### src/rtl/data_memory_access_unit.sv
// Byte/halfword load-store front end: splits each request into single-byte memory strobes.
// Latency accept->rsp: 2..4 cycles; ready only in IDLE, response cannot be stalled.
module data_memory_access_unit #(
    parameter int ADDR_W = 10,
    parameter int DATA_W = 8
) (
    input  logic                i_clk,
    input  logic                i_rst_n,
    input  logic                i_req_valid,
    output logic                o_req_ready,
    input  logic                i_req_we,
    input  logic                i_req_size,
    input  logic [ADDR_W-1:0]   i_req_addr,
    input  logic [2*DATA_W-1:0] i_req_wdata,
    output logic                o_rsp_valid,
    output logic [2*DATA_W-1:0] o_rsp_rdata,
    output logic                o_busy,
    output logic [ADDR_W-1:0]   o_mem_addr,
    output logic [DATA_W-1:0]   o_mem_wdata,
    output logic                o_mem_we,
    output logic                o_mem_re,
    input  logic [DATA_W-1:0]   i_mem_rdata
);
    localparam logic [2:0] S_IDLE = 3'd0;
    localparam logic [2:0] S_ACC0 = 3'd1;
    localparam logic [2:0] S_ACC1 = 3'd2;
    localparam logic [2:0] S_WAIT = 3'd3;
    localparam logic [2:0] S_RESP = 3'd4;

    logic [2:0]          state_q, state_d;
    logic                we_q, size_q;
    logic [ADDR_W-1:0]   addr_q;
    logic [2*DATA_W-1:0] wdata_q;
    logic [2*DATA_W-1:0] rdata_q, rdata_d;
    logic [ADDR_W-1:0]   mem_addr_q, mem_addr_d;
    logic [DATA_W-1:0]   mem_wdata_q, mem_wdata_d;
    logic                mem_we_q, mem_we_d, mem_re_q, mem_re_d;
    logic                accept;

    assign accept = i_req_valid && (state_q == S_IDLE);

    always_comb begin
        state_d = state_q;
        case (state_q)
            S_IDLE:  if (accept) state_d = S_ACC0;
            S_ACC0:  state_d = size_q ? S_ACC1 : (we_q ? S_RESP : S_WAIT);
            S_ACC1:  state_d = we_q ? S_RESP : S_WAIT;
            S_WAIT:  state_d = S_RESP;
            S_RESP:  state_d = S_IDLE;
            default: state_d = S_IDLE;
        endcase
    end

    // Memory port is registered, so strobes are computed for the state being entered.
    always_comb begin
        mem_addr_d  = mem_addr_q;
        mem_wdata_d = mem_wdata_q;
        mem_we_d    = 1'b0;
        mem_re_d    = 1'b0;
        if (accept) begin
            mem_addr_d = i_req_addr;
            mem_we_d   = i_req_we;
            mem_re_d   = !i_req_we;
            if (i_req_we) mem_wdata_d = i_req_wdata[DATA_W-1:0];
        end else if (state_q == S_ACC0 && state_d == S_ACC1) begin
            mem_addr_d = addr_q + {{(ADDR_W-1){1'b0}}, 1'b1};
            mem_we_d   = we_q;
            mem_re_d   = !we_q;
            if (we_q) mem_wdata_d = wdata_q[2*DATA_W-1:DATA_W];
        end
    end

    // Read data trails each read strobe by one cycle.
    always_comb begin
        rdata_d = rdata_q;
        if (accept) begin
            rdata_d = '0;
        end else if (state_q == S_ACC1 && !we_q) begin
            rdata_d[DATA_W-1:0] = i_mem_rdata;
        end else if (state_q == S_WAIT) begin
            if (size_q) rdata_d[2*DATA_W-1:DATA_W] = i_mem_rdata;
            else        rdata_d[DATA_W-1:0]        = i_mem_rdata;
        end
    end

    always_ff @(posedge i_clk) begin
        if (!i_rst_n) begin
            state_q     <= S_IDLE;
            we_q        <= 1'b0;
            size_q      <= 1'b0;
            addr_q      <= '0;
            wdata_q     <= '0;
            rdata_q     <= '0;
            mem_addr_q  <= '0;
            mem_wdata_q <= '0;
            mem_we_q    <= 1'b0;
            mem_re_q    <= 1'b0;
        end else begin
            state_q     <= state_d;
            rdata_q     <= rdata_d;
            mem_addr_q  <= mem_addr_d;
            mem_wdata_q <= mem_wdata_d;
            mem_we_q    <= mem_we_d;
            mem_re_q    <= mem_re_d;
            if (accept) begin
                we_q    <= i_req_we;
                size_q  <= i_req_size;
                addr_q  <= i_req_addr;
                wdata_q <= i_req_wdata;
            end
        end
    end

    assign o_req_ready = (state_q == S_IDLE);
    assign o_busy      = (state_q != S_IDLE);
    assign o_rsp_valid = (state_q == S_RESP);
    assign o_rsp_rdata = (state_q == S_RESP) ? rdata_q : '0;
    assign o_mem_addr  = mem_addr_q;
    assign o_mem_wdata = mem_wdata_q;
    assign o_mem_we    = mem_we_q;
    assign o_mem_re    = mem_re_q;
endmodule
### config.mk
export PLATFORM = ihp-sg13g2
export DESIGN_NAME = data_memory_access_unit
export DESIGN_NICKNAME = d
export VERILOG_FILES = /design/src/rtl/data_memory_access_unit.sv
export SDC_FILE = /design/constraint.sdc
export NUM_CORES = 1
export LEC_CHECK = 0
export BUFFER_PORTS_ARGS = -buffer_cell sg13g2_buf_2
export CORE_MARGIN = 20
export CORE_UTILIZATION = 49
export CTS_CLUSTER_DIAMETER = 200
export DETAILED_ROUTE_END_ITERATION = 10
export MAX_ROUTING_LAYER = Metal4
export PLACE_DENSITY_LB_ADDON = 0.25
export SYNTH_ARGS = -nofsm -noshare
export SYNTH_HDL_FRONTEND = slang
export SYNTH_SLANG_ARGS = --single-unit
### constraint.sdc
create_clock -name i_clk -period 1 [get_ports i_clk]
set_input_delay 0 -clock i_clk [delete_from_list [all_inputs] [get_ports i_clk]]
set_output_delay 0 -clock i_clk [all_outputs]
set_load 0.1 [all_outputs]
# --- After elaboration in Yosys (flattened, before gate mapping) ---
# Index checks and enable logic that the tools add are counted.
classes:
  add_sub_neg: 1
  mul: 0
  div: 0
  order_cmp: 0
  n_eq_ne: 7
  n_shift: 0
  muxes: 18
  bitwise_logic: 2
  reduce_logical: 14
ops:
  columns: ["op", "count"]
  rows:
  - ["8-bit two-way mux", 7]
  - ["10-bit two-way mux", 2]
  - ["16-bit two-way mux", 1]
  - ["3-bit case mux with 4 select lines", 1]
  - ["10-bit by 1-bit adder with 10-bit output, second input constant", 1]
  - ["3-bit by 2-bit equality test with 1-bit output, second input constant", 3]
  - ["3-bit two-way mux", 3]
  - ["3-bit AND reduction", 2]
  - ["2-bit nonzero test", 3]
  - ["1-bit two-way mux", 4]
  - ["3-bit by 1-bit equality test with 1-bit output, second input constant", 1]
  - ["3-bit equality test, second input constant", 1]
  - ["1-bit logical AND", 3]
  - ["3-bit zero test", 1]
  - ["3-bit nonzero test", 1]
  - ["1-bit zero test", 2]
  - ["2-bit by 1-bit != test with 1-bit output, second input constant", 1]
  - ["2-bit != test, second input constant", 1]
  - ["1-bit NOT", 2]
  - ["2-bit AND reduction", 1]
  - ["2-bit OR reduction", 1]
word_totals:
  ff_bits: 67
  latch_bits: 0
  ram_bits: 0
  mem_bits_ro: 0
  inputBits: 39
  out_inout_bits: 39
  word_cells: 53
  mem_count: 0

# --- Depth between registers and ports, before layout ---
# Gate-level depths: netlist of run 1.
logic_depth:
  ltp_word: 8
  ltp_mapped: 8
  ltp_nobuf: 5

# --- Worst setup path after synthesis of run 1 ---
# No wires, ideal clock.
synth_timing:
  kind: "register -> register"
  startpoint: "register state_q[1]"
  endpoint: "register mem_wdata_q[4], in the netlist o_mem_wdata[4]"
  setup_time_ns: 0.117
  arrival_time_ns: 1.495
  t_required_ns: 0.883
  slack_ns: -0.612
  stages_incl_launch_ff: 8
  path_buffers: 2
  period_less_slack_ns: 1.612
  path_cell_list: "dfrbpq_1 -> buf_8 -> nor3_2 -> and2_1 -> buf_8 -> mux2_1 -> mux2_1 -> and2_1"
synth_via:
  elab_chain_len: 8
  word_cells_on_any_way: 14
  classes_between: "eq/ne: 5; mux: 3; reduce/logical: 6"
synth_rtl:
  columns: ["item", "line_no", "text"]
  rows:
  - ["start, declared", "30", "logic [2:0] state_q, state_d;"]
  - ["start signal, assigned", "99", "state_q <= state_d;"]
  - ["3-bit zero test *", null, null]
  - ["net o_req_ready", "10", "output logic o_req_ready,"]
  - ["1-bit logical AND", "40", "assign accept = i_req_valid && (state_q == S_IDLE);"]
  - ["3-bit two-way mux", "45", "S_IDLE: if (accept) state_d = S_ACC0;"]
  - ["3-bit case mux with 4 select lines", "44", "case (state_q)"]
  - ["3-bit by 2-bit equality test with 1-bit output", "65", "end else if (state_q == S_ACC0 && state_d == S_ACC1) begin"]
  - ["1-bit logical AND", "65", null]
  - ["2-bit nonzero test (no source line)", null, null]
  - ["3-bit AND reduction (no source line)", null, null]
  - ["end signal, assigned", "102", "mem_wdata_q <= mem_wdata_d;"]
  - ["end, declared", "36", "logic [DATA_W-1:0] mem_wdata_q, mem_wdata_d;"]
# Mark *: on every way through the listed nets, which the timed path passes. The rest lies on a longest branch.
# A chain may end at the register's enable or synchronous reset.

# --- Worst setup path in the final report of run 1 ---
layout_timing:
  startpoint: "register state_q[2]"
  endpoint: "output port o_rsp_rdata[11]"
layout_via:
  elab_chain_len: 2
layout_rtl:
  columns: ["item", "line_no", "text"]
  rows:
  - ["3-bit equality test", "117", "assign o_rsp_rdata = (state_q == S_RESP) ? rdata_q : '0;"]
  - ["16-bit two-way mux", "117", null]
  - ["end, declared", "16", "output logic [2*DATA_W-1:0] o_rsp_rdata,"]
# Every way passes these cells.

==> flow_summary.toml, run 1 <==
[run_status]
status = "finished, violations left"
violations = "fanout limit, setup timing"

[power_and_ir_drop]
leakagePower_nw = 209.0
max-vdd-ir-drop_mv = 12.20
powerDensity_nw_per_um2 = 908.5

[finish]
final_cells = 572
drive_above_1_share_pct = 32.87
nets = 608
insertedDiodeCount = 0
area_growth_pct = 68.21

[yosys]
synthFlopType = "dfrbpq_1"
yosys_register_bits = 59
syn_inst = 318
yosys.area.top_type = "dfrbpq_1"
seq_area_frac_synth_pct = 52.59
ys_top_cells_by_count = "59 x dfrbpq_1, 50 x nand2_1, 42 x and2_1"
synth_area_um2 = 5496
ys_warn_count = 1
ys_top_cells_by_area = "dfrbpq_1 53%, mux2_1 8.3%, and2_1 6.9%"
yosysMostFrequentCell = "dfrbpq_1"
yosys.area.top_type_share_pct = 52.59
synthDistinctLibCells = 28
syn_avg_cell_area_um2 = 17.28

[setup_path]
worstSetupPathType = "reg2out"
r2r-start = "state_q[2]"
rr_endpoint = "o_mem_wdata[2]"
critPathArrivalTime_ns = 1.25
crit_family = "buffers and inverters"
crit_chain = "buf_8 -> buf_8 -> buf_1 -> and2_2 -> buf_8 -> buf_8 -> and2_2 -> buf_16"
worstPathRequired_ns = 1.00
cp.buffers_inverters = 6
end_kind = "output port"
slowest_stage = "dfrbpq_2"
ff2ff_path_depth = 8
crit_path_frequent_cell = "buf_8"
reg2reg_slack_ns = -0.22
path_depth = 8
cp_max_fo = 8
startpoint_type = "flop"
max_stage_delay_ns = 0.20

[grt]
grt_pass1_wl_mm = 21.95
grt_use_total_pct = 12.87
grt_pass1_vias = 3189
grt_max_degree = 17
overflow = 0
antenna_found_initial = 0

[sta]
fmax_ghz = 0.7987
maxSlewHeadroom_pct = 91.08
worst_slack_ns = -0.2520
finalCritPeriodShare_pct = 125.2
drv_slew = 0
clock_skew_ns = 0.004099
tightest_slew_ns = 0.2236
drv_fanout = 1
post-route-min-period_ns = 1.252
setup_viol = 75
rsz0062_at_grt = "yes"
hold_viol = 0

[floorplan]
fp-row-count = 27
die_w_um = 145.9
dieArea_um2 = 21290
start_util_pct = 50.99
io_pins = 78
num_tap_cells = 0
die_y_um = 145.9
core_um2 = 10780

[place]
dp_cells = 492
hpwl_mm = 9.234
place_ws_ns = -0.07134
place_congestion = 0.6238
io_buffers = 77

[routing]
drtPass1Iterations = 4
vias_per_cell = 5.689
wl_mm = 15.92
wl_per_cell_um = 27.83
drtAntennaViolNets = 0
drtIter0Drc = 279
via_count = 3254
post-route-drc-count = 0

[clock_tree]
clk_pin_slew_ns = 0.03
htreeDepth = 4
insertion_delay_ns = 0.33
root_buffer = "buf_4"
cts_sinks = 59
tritoncts = "done"
numCtsBuffers = 17
clk_path_buf_depth = 2

[worst_hold_path]
min_path_cells = 4
hold_start = "i_req_wdata[4]"
hold-path-endpoint = "o_mem_wdata[4]"
hold_class = "in2reg"

[job]
drv_cap = 0
## sequential cells by signal (all words and copies together) (netlist names)
| name | count |
|---|---|
| o_mem_addr | 10 |
| o_mem_we | 1 |
| size_q | 1 |
| wdata_q | 8 |
| rdata_q | 16 |
| state_q | 3 |
| we_q | 1 |
| o_mem_re | 1 |
| addr_q | 10 |
| o_mem_wdata | 8 |
## power breakdown
group          switching [mW]  total, mW  internal [mW]
clock                   0.716       1.94           1.22
sequential              0.125       3.69           3.57
combinational            1.49       2.77           1.29
## cell usage in the layout, fill, tap and decap left out
cell type,synthesis,layout
nand2b_1,4,4
nand3b_1,1,1
or2_2,4,4
nor2_2,1,5
mux2_1,25,25
dfrbpq_2,0,3
buf_2,4,71
dfrbpq_1,59,56
buf_16,0,18
inv_4,0,1
a21oi_2,0,9
dlygate4sd3_1,0,34
nand2_2,2,15
a21oi_1,30,21
nand2_1,50,37
and2_2,0,14
or2_1,1,1
nand4_1,1,1
buf_1,9,41
buf_8,5,44
and2_1,42,28
and4_1,2,2
nand3_1,22,22
and3_1,4,4
o21ai_1,16,16
inv_1,5,9
nor2b_1,3,3
buf_4,0,1
tiehi,1,59
xnor2_1,5,5
a22oi_1,1,1
nor3_2,2,3
nor2_1,14,10
xor2_1,4,4
## per-layer routing
layer	GRT usage [%]	vias up	wire (um)
Metal3	12.47	180	5920
Metal2	25.77	1518	8731
Metal1	-	1556	-
Metal5	-	-	0
Metal4	0.4977	0	1267
## layout make-up
class                   count  area, um2
multi-input cells         235       2495
fillers                   330       1533
tie cells                  59      428.2
clock buffers              17      391.9
repair buffers            192       2974
clock inverters             5      27.22
inverters                   5      32.66
flip-flops and latches     59       2896
## worst reg2reg max path: cells and delay by family, from the launching register on
kind | cells | stage delay, ns
buffers and inverters | 3 | 0.30
and+or+nand+nor | 5 | 0.61
DFF | 1 | 0.19
## worst max-delay path by stage
stage               startpoint               to  slack, ns
floorplan           state_q[1]   o_mem_wdata[4]      -0.61
global placement    state_q[0]   o_mem_wdata[5]      -0.04
detailed placement  state_q[0]   o_mem_wdata[5]      -0.07
CTS                 state_q[2]  o_rsp_rdata[10]      -0.24
global route        state_q[2]  o_rsp_rdata[11]      -0.32
finish              state_q[2]  o_rsp_rdata[11]      -0.25
## cell families after synthesis
family | count (synthesis) | synth area share, %
other | 1 | 0.1321
XOR/XNOR | 9 | 2.377
AND/OR/NAND/NOR | 154 | 24.36
buffers and inverters | 23 | 4.490
flip-flops | 59 | 52.59
multiplexers | 25 | 8.254
AO/OA/AOI/OAI | 47 | 7.791
## through the flow
stage                     power (mW)  setup TNS (ns)  cell area, um2  utilization [%]  hold slack (ns)
after CTS                      8.012          -5.355            8970            83.23          0.01808
after detailed placement       5.583          -1.184            7591            70.44           0.1810
final                          8.399          -10.93            9244            85.77          0.03280
after floorplan                5.095          -28.38            6011                -           0.1058
after global placement         5.539         -0.3026            7591            70.44           0.1759
after global routing           8.661          -14.52            9244            85.77          0.01013
## what timing repair did
action / in CTS / in global routing
pin swaps: 16 / 9
setup endpoints to repair: 64 / 77
setup buffers: 13 / 12
hold endpoints to repair: 53 / 0
gates resized for setup: 49 / 29
hold buffers: 34 / 0
Note: power is estimated with default switching activity, not from simulation.
==> run 2: changes to the inputs <==
- CAP_MARGIN: default -> 20
- CORE_UTILIZATION: 49 -> 50
- CTS_BUF_LIST: default -> sg13g2_buf_4 sg13g2_buf_8
- RECOVER_POWER: default -> 25
==> flow_summary.toml, run 2 (synthesis gave the netlist of run 1 again) <==
[place]
place_ws_ns = -0.06825
io_buffers = 77
dp_cells = 487
place_congestion = 0.6542
hpwl_mm = 8.899

[grt]
grt_use_total_pct = 13.15
grt_pass1_wl_mm = 21.93
grt_pass1_vias = 3168
antenna_found_initial = 0
grt_max_degree = 17
overflow = 0

[setup_path]
ff2ff_path_depth = 8
reg2reg_slack_ns = -0.24
r2r-start = "state_q[1]"
worstSetupPathType = "reg2reg"
critPathArrivalTime_ns = 1.46
end_kind = "flop"
startpoint_type = "flop"
critPathLaunch = "state_q[1]"
cp_max_fo = 6
rr_endpoint = "o_mem_wdata[3]"
worstPathRequired_ns = 1.22

[sta]
fmax_ghz = 0.8061
maxSlewHeadroom_pct = 82.44
tightest_slew_ns = 0.4404
setup_tns_ns = -11.68
finalCritPeriodShare_pct = 124.1
drv_fanout = 1
worst_slack_ns = -0.2406
clock_skew_ns = 0.005384
rsz0062_at_grt = "yes"
post-route-min-period_ns = 1.241
drv_slew = 0
setup_viol = 77
hold_viol = 0
whs_ns = 0.05878

[power_and_ir_drop]
switchingPower_mw = 2.496
powerDensity_nw_per_um2 = 908.8
max-vdd-ir-drop_mv = 10.27
p_comb_share_pct = 35.1
leakagePower_nw = 198.0
power_frac_clock_pct = 22.6
netSwitchingFraction_pct = 28.56
intPower_mw = 6.243
seq_power_share_pct = 42.3

[worst_hold_path]
hold_class = "in2reg"
hold-path-endpoint = "o_mem_wdata[6]"
min_path_cells = 4
hold_start = "i_req_wdata[6]"

[floorplan]
dieArea_um2 = 20980
io_pins = 78
core_um2 = 10680
num_tap_cells = 0
fp-row-count = 27
die_y_um = 144.8
start_util_pct = 51.46
die_w_um = 144.8

[finish]
drive_above_1_share_pct = 38.78
post-route-util_pct = 90.04
final_common_cell = "buf_2"
largest_register = "rdata_q"
mostFrequentLayoutCells = "62 x buf_2, 59 x tiehi, 56 x dfrbpq_1"
largest_register_ff_count = 16
area_growth_pct = 74.98
nets = 611
insertedDiodeCount = 0
final_cells = 575

[routing]
wl_mm = 17.07
drtPass1Iterations = 5
wl_per_cell_um = 29.68
vias_per_cell = 5.969
drtIter0Drc = 255
top_layer_used = "Metal4"
wl_metal2_mm = 8.779
drtAntennaViolNets = 0
wl_metal3_mm = 6.780
post-route-drc-count = 0
via_count = 3432
dr_wl_metal4_mm = 1.506

[clock_tree]
clk_path_buf_depth = 2
numCtsBuffers = 17
insertion_delay_ns = 0.34
clk_pin_slew_ns = 0.03
root_buffer = "buf_4"
htreeDepth = 4
cts_sinks = 59
tritoncts = "done"

[job]
drv_cap = 0

[run_status]
violations = "fanout limit, setup timing"
status = "finished, violations left"
run 2: changes by cell type in the layout (fill, tap and decap cells not counted), sizes merged:
| cell | delta |
|---|---|
| buf | +3 |
run 2: final cells by class:
class,count,area (um2)
sequential,59,2896
timing repair buffer,195,3213
fill,255,1063
tie,59,428.2
clock inverter,5,27.22
clock buffer,17,391.9
inverter,5,32.66
multi-input combinational,235,2627
run 2: per-stage QoR:
step	area, um2	power, mW
after floorplan	6011	5.095
after global placement	7599	5.569
after detailed placement	7599	5.610
after CTS	9096	8.010
after global routing	9616	8.988
final	9616	8.740
run 2: worst max-delay path, cell delays in order, from the launching register on:
cell and delay [ns]:
dfrbpq_2 0.19, buf_4 0.08, nor3_2 0.18, buf_1 0.12, nand2_2 0.09, buf_4 0.12
nand2_1 0.07, nand3_1 0.13, and3_1 0.14
run 2: metal layers:
metal   up-vias  global-route usage (%)
Metal1     1569                       -
Metal2     1659                   25.71
Metal3      204                   13.12
Metal4        0                  0.6367
Metal5        -                       -
run 2: how the worst max path moves through the flow:
stage	endpoint	cells after the start
CTS	o_rsp_rdata[5]	6
detailed placement	o_mem_addr[7]	6
floorplan	o_mem_wdata[4]	7
global route	o_mem_wdata[3]	8
global placement	o_mem_wdata[6]	6
finish	o_mem_wdata[3]	8
run 2: what timing repair did:
action                                 4_1_cts  5_1_grt
gates cloned                                 0        0
endpoints found under the hold margin       52        0
hold buffers                                34        0
pin swaps                                   41       39
setup buffers                               21       15
setup endpoints to repair                   61       76
resized for setup                           64       66
run 2: power by group through the flow:
stage / combinational [mW] / clock (mW) / sequential [mW]
after detailed placement: 1.92 / 0 / 3.69
after global routing: 3.19 / 2.09 / 3.71
after floorplan: 1.04 / 0 / 4.05
after CTS: 2.41 / 1.93 / 3.67
final: 3.06 / 1.97 / 3.70
after global placement: 1.88 / 0 / 3.68
==> run 3: changes to the inputs <==
- CORE_UTILIZATION: 50 -> 45
==> flow_summary.toml, run 3 (synthesis gave the netlist of run 1 again) <==
[run_status]
status = "finished, violations left"
violations = "fanout limit, setup timing"

[finish]
nets = 609
stdcell_area_um2 = 9676
drive_above_1_share_pct = 39.27
nFillCells = 372
insertedDiodeCount = 0
seqCellArea_um2 = 2890
area_growth_pct = 76.06
final_common_cell = "buf_2"
multi_input_area_um2 = 2635
largest_register_ff_count = 16
mostFrequentLayoutCells = "65 x buf_2, 59 x dfrbpq_1, 59 x tiehi"
largest_register = "rdata_q"

[setup_path]
max_stage_delay_ns = 0.18
startpoint_type = "flop"
cp.buffers_inverters = 5
crit_family = "buffers and inverters"
worstSetupPathType = "reg2reg"
slowest_stage = "dfrbpq_1"
cp_max_fo = 5
crit_path_frequent_cell = "buf_2"
end_kind = "flop"
r2r-start = "state_q[0]"
ff2ff_path_depth = 10
crit_chain = "buf_2 -> buf_8 -> buf_2 -> buf_16 -> mux2_1 -> nand2_2 -> buf_1 -> nand3_1 -> and2_1 -> o21ai_1"
critPathArrivalTime_ns = 1.42
reg2reg_slack_ns = -0.22
worstPathRequired_ns = 1.20
rr_endpoint = "o_mem_addr[9]"

[sta]
fmax_ghz = 0.8226
tightest_slew_ns = 0.4406
rsz0062_at_grt = "yes"
drv_slew = 0
drv_fanout = 1
post-route-min-period_ns = 1.216
setup_viol = 74
worst_slack_ns = -0.2156
clock_skew_ns = 0.004452
maxSlewHeadroom_pct = 82.43
finalCritPeriodShare_pct = 121.6
hold_viol = 0

[power_and_ir_drop]
leakagePower_nw = 246.9
powerDensity_nw_per_um2 = 900.0
max-vdd-ir-drop_mv = 10.63
total_power_mw = 8.708

[clock_tree]
insertion_delay_ns = 0.33
cts_sinks = 59
tritoncts = "done"
root_buffer = "buf_4"
numCtsBuffers = 17
clk_pin_slew_ns = 0.03
clk_path_buf_depth = 2
htreeDepth = 4

[routing]
drtAntennaViolNets = 0
via_count = 3061
wl_mm = 14.64
post-route-drc-count = 0
wl_per_cell_um = 25.55
vias_per_cell = 5.342
drtPass1Iterations = 4
drtIter0Drc = 124

[worst_hold_path]
hold_class = "in2reg"
min_path_cells = 4
hold_start = "i_req_wdata[6]"
hold-path-endpoint = "o_mem_wdata[6]"

[floorplan]
fp-row-count = 28
dieArea_um2 = 22650
die_w_um = 150.5
num_tap_cells = 0
start_util_pct = 47.24
core_um2 = 11630
die_y_um = 150.5
io_pins = 78

[grt]
grt_max_degree = 17
antenna_found_initial = 0
grt_use_total_pct = 11.28
overflow = 0
grt_pass1_wl_mm = 20.12
grt_pass1_vias = 3005

[place]
place_congestion = 0.6278
placed_area_um2 = 7669
place_ws_ns = -0.1254
io_buffers = 77
hpwl_mm = 9.229

[job]
drv_cap = 0
==> run 3: changes by cell type in the layout (fill, tap and decap cells not counted), sizes merged <==
cell | previous run | this run
buf | 178 | 176
==> run 3: final cells by class <==
class	instances	share of cell area, %
inverters	5	0.3375
repair buffers	193	33.81
multi-input cells	235	27.23
flip-flops and latches	59	29.87
clock inverters	5	0.2813
clock buffers	17	4.050
tie cells	59	4.425
==> run 3: power by group <==
group	switching (mW)	internal, mW	total, mW
combinational	1.54	1.57	3.11
sequential	0.109	3.56	3.67
clock	0.707	1.22	1.93
==> run 3: worst max-delay path by stage <==
stage                     depth (start not counted)  startpoint        endpoint
after detailed placement                          7  state_q[0]   o_mem_addr[6]
after global routing                              5  state_q[2]  o_rsp_rdata[1]
after floorplan                                   7  state_q[1]  o_mem_wdata[4]
after CTS                                         7  state_q[0]  o_rsp_rdata[8]
after global placement                            7  state_q[0]   o_mem_addr[7]
final                                            10  state_q[0]   o_mem_addr[9]
==> run 3: tightest hold or removal path, delay by kind of cell <==
kind / cells / cell delay (ns)
buffers and inverters: 1 / 0.05
muxes: 2 / 0.18
and+or+nand+nor: 1 / 0.08
==> run 3: per-stage QoR <==
step	hold slack [ns]	util, %	cells	setup TNS, ns
floorplan	0.1058	-	376	-28.38
global placement	0.1780	65.92	496	-1.294
detailed placement	0.1835	65.92	496	-2.314
CTS	0.01511	78.40	562	-7.679
global route	0.02320	83.17	573	-14.35
finish	0.03115	83.17	573	-9.880
==> run 3: repair_timing <==
action,4_1_cts,5_1_grt
hold endpoints to repair,55,0
gates resized for setup,60,72
endpoints found under the setup margin,59,76
setup buffers,10,13
hold buffers,34,0
pin swaps,21,21
==> run 3: layer usage <==
layer	GRT usage [%]	routed length, um
Metal2	22.50	8542
Metal3	11.34	5517
Metal5	-	0
Metal4	0	582
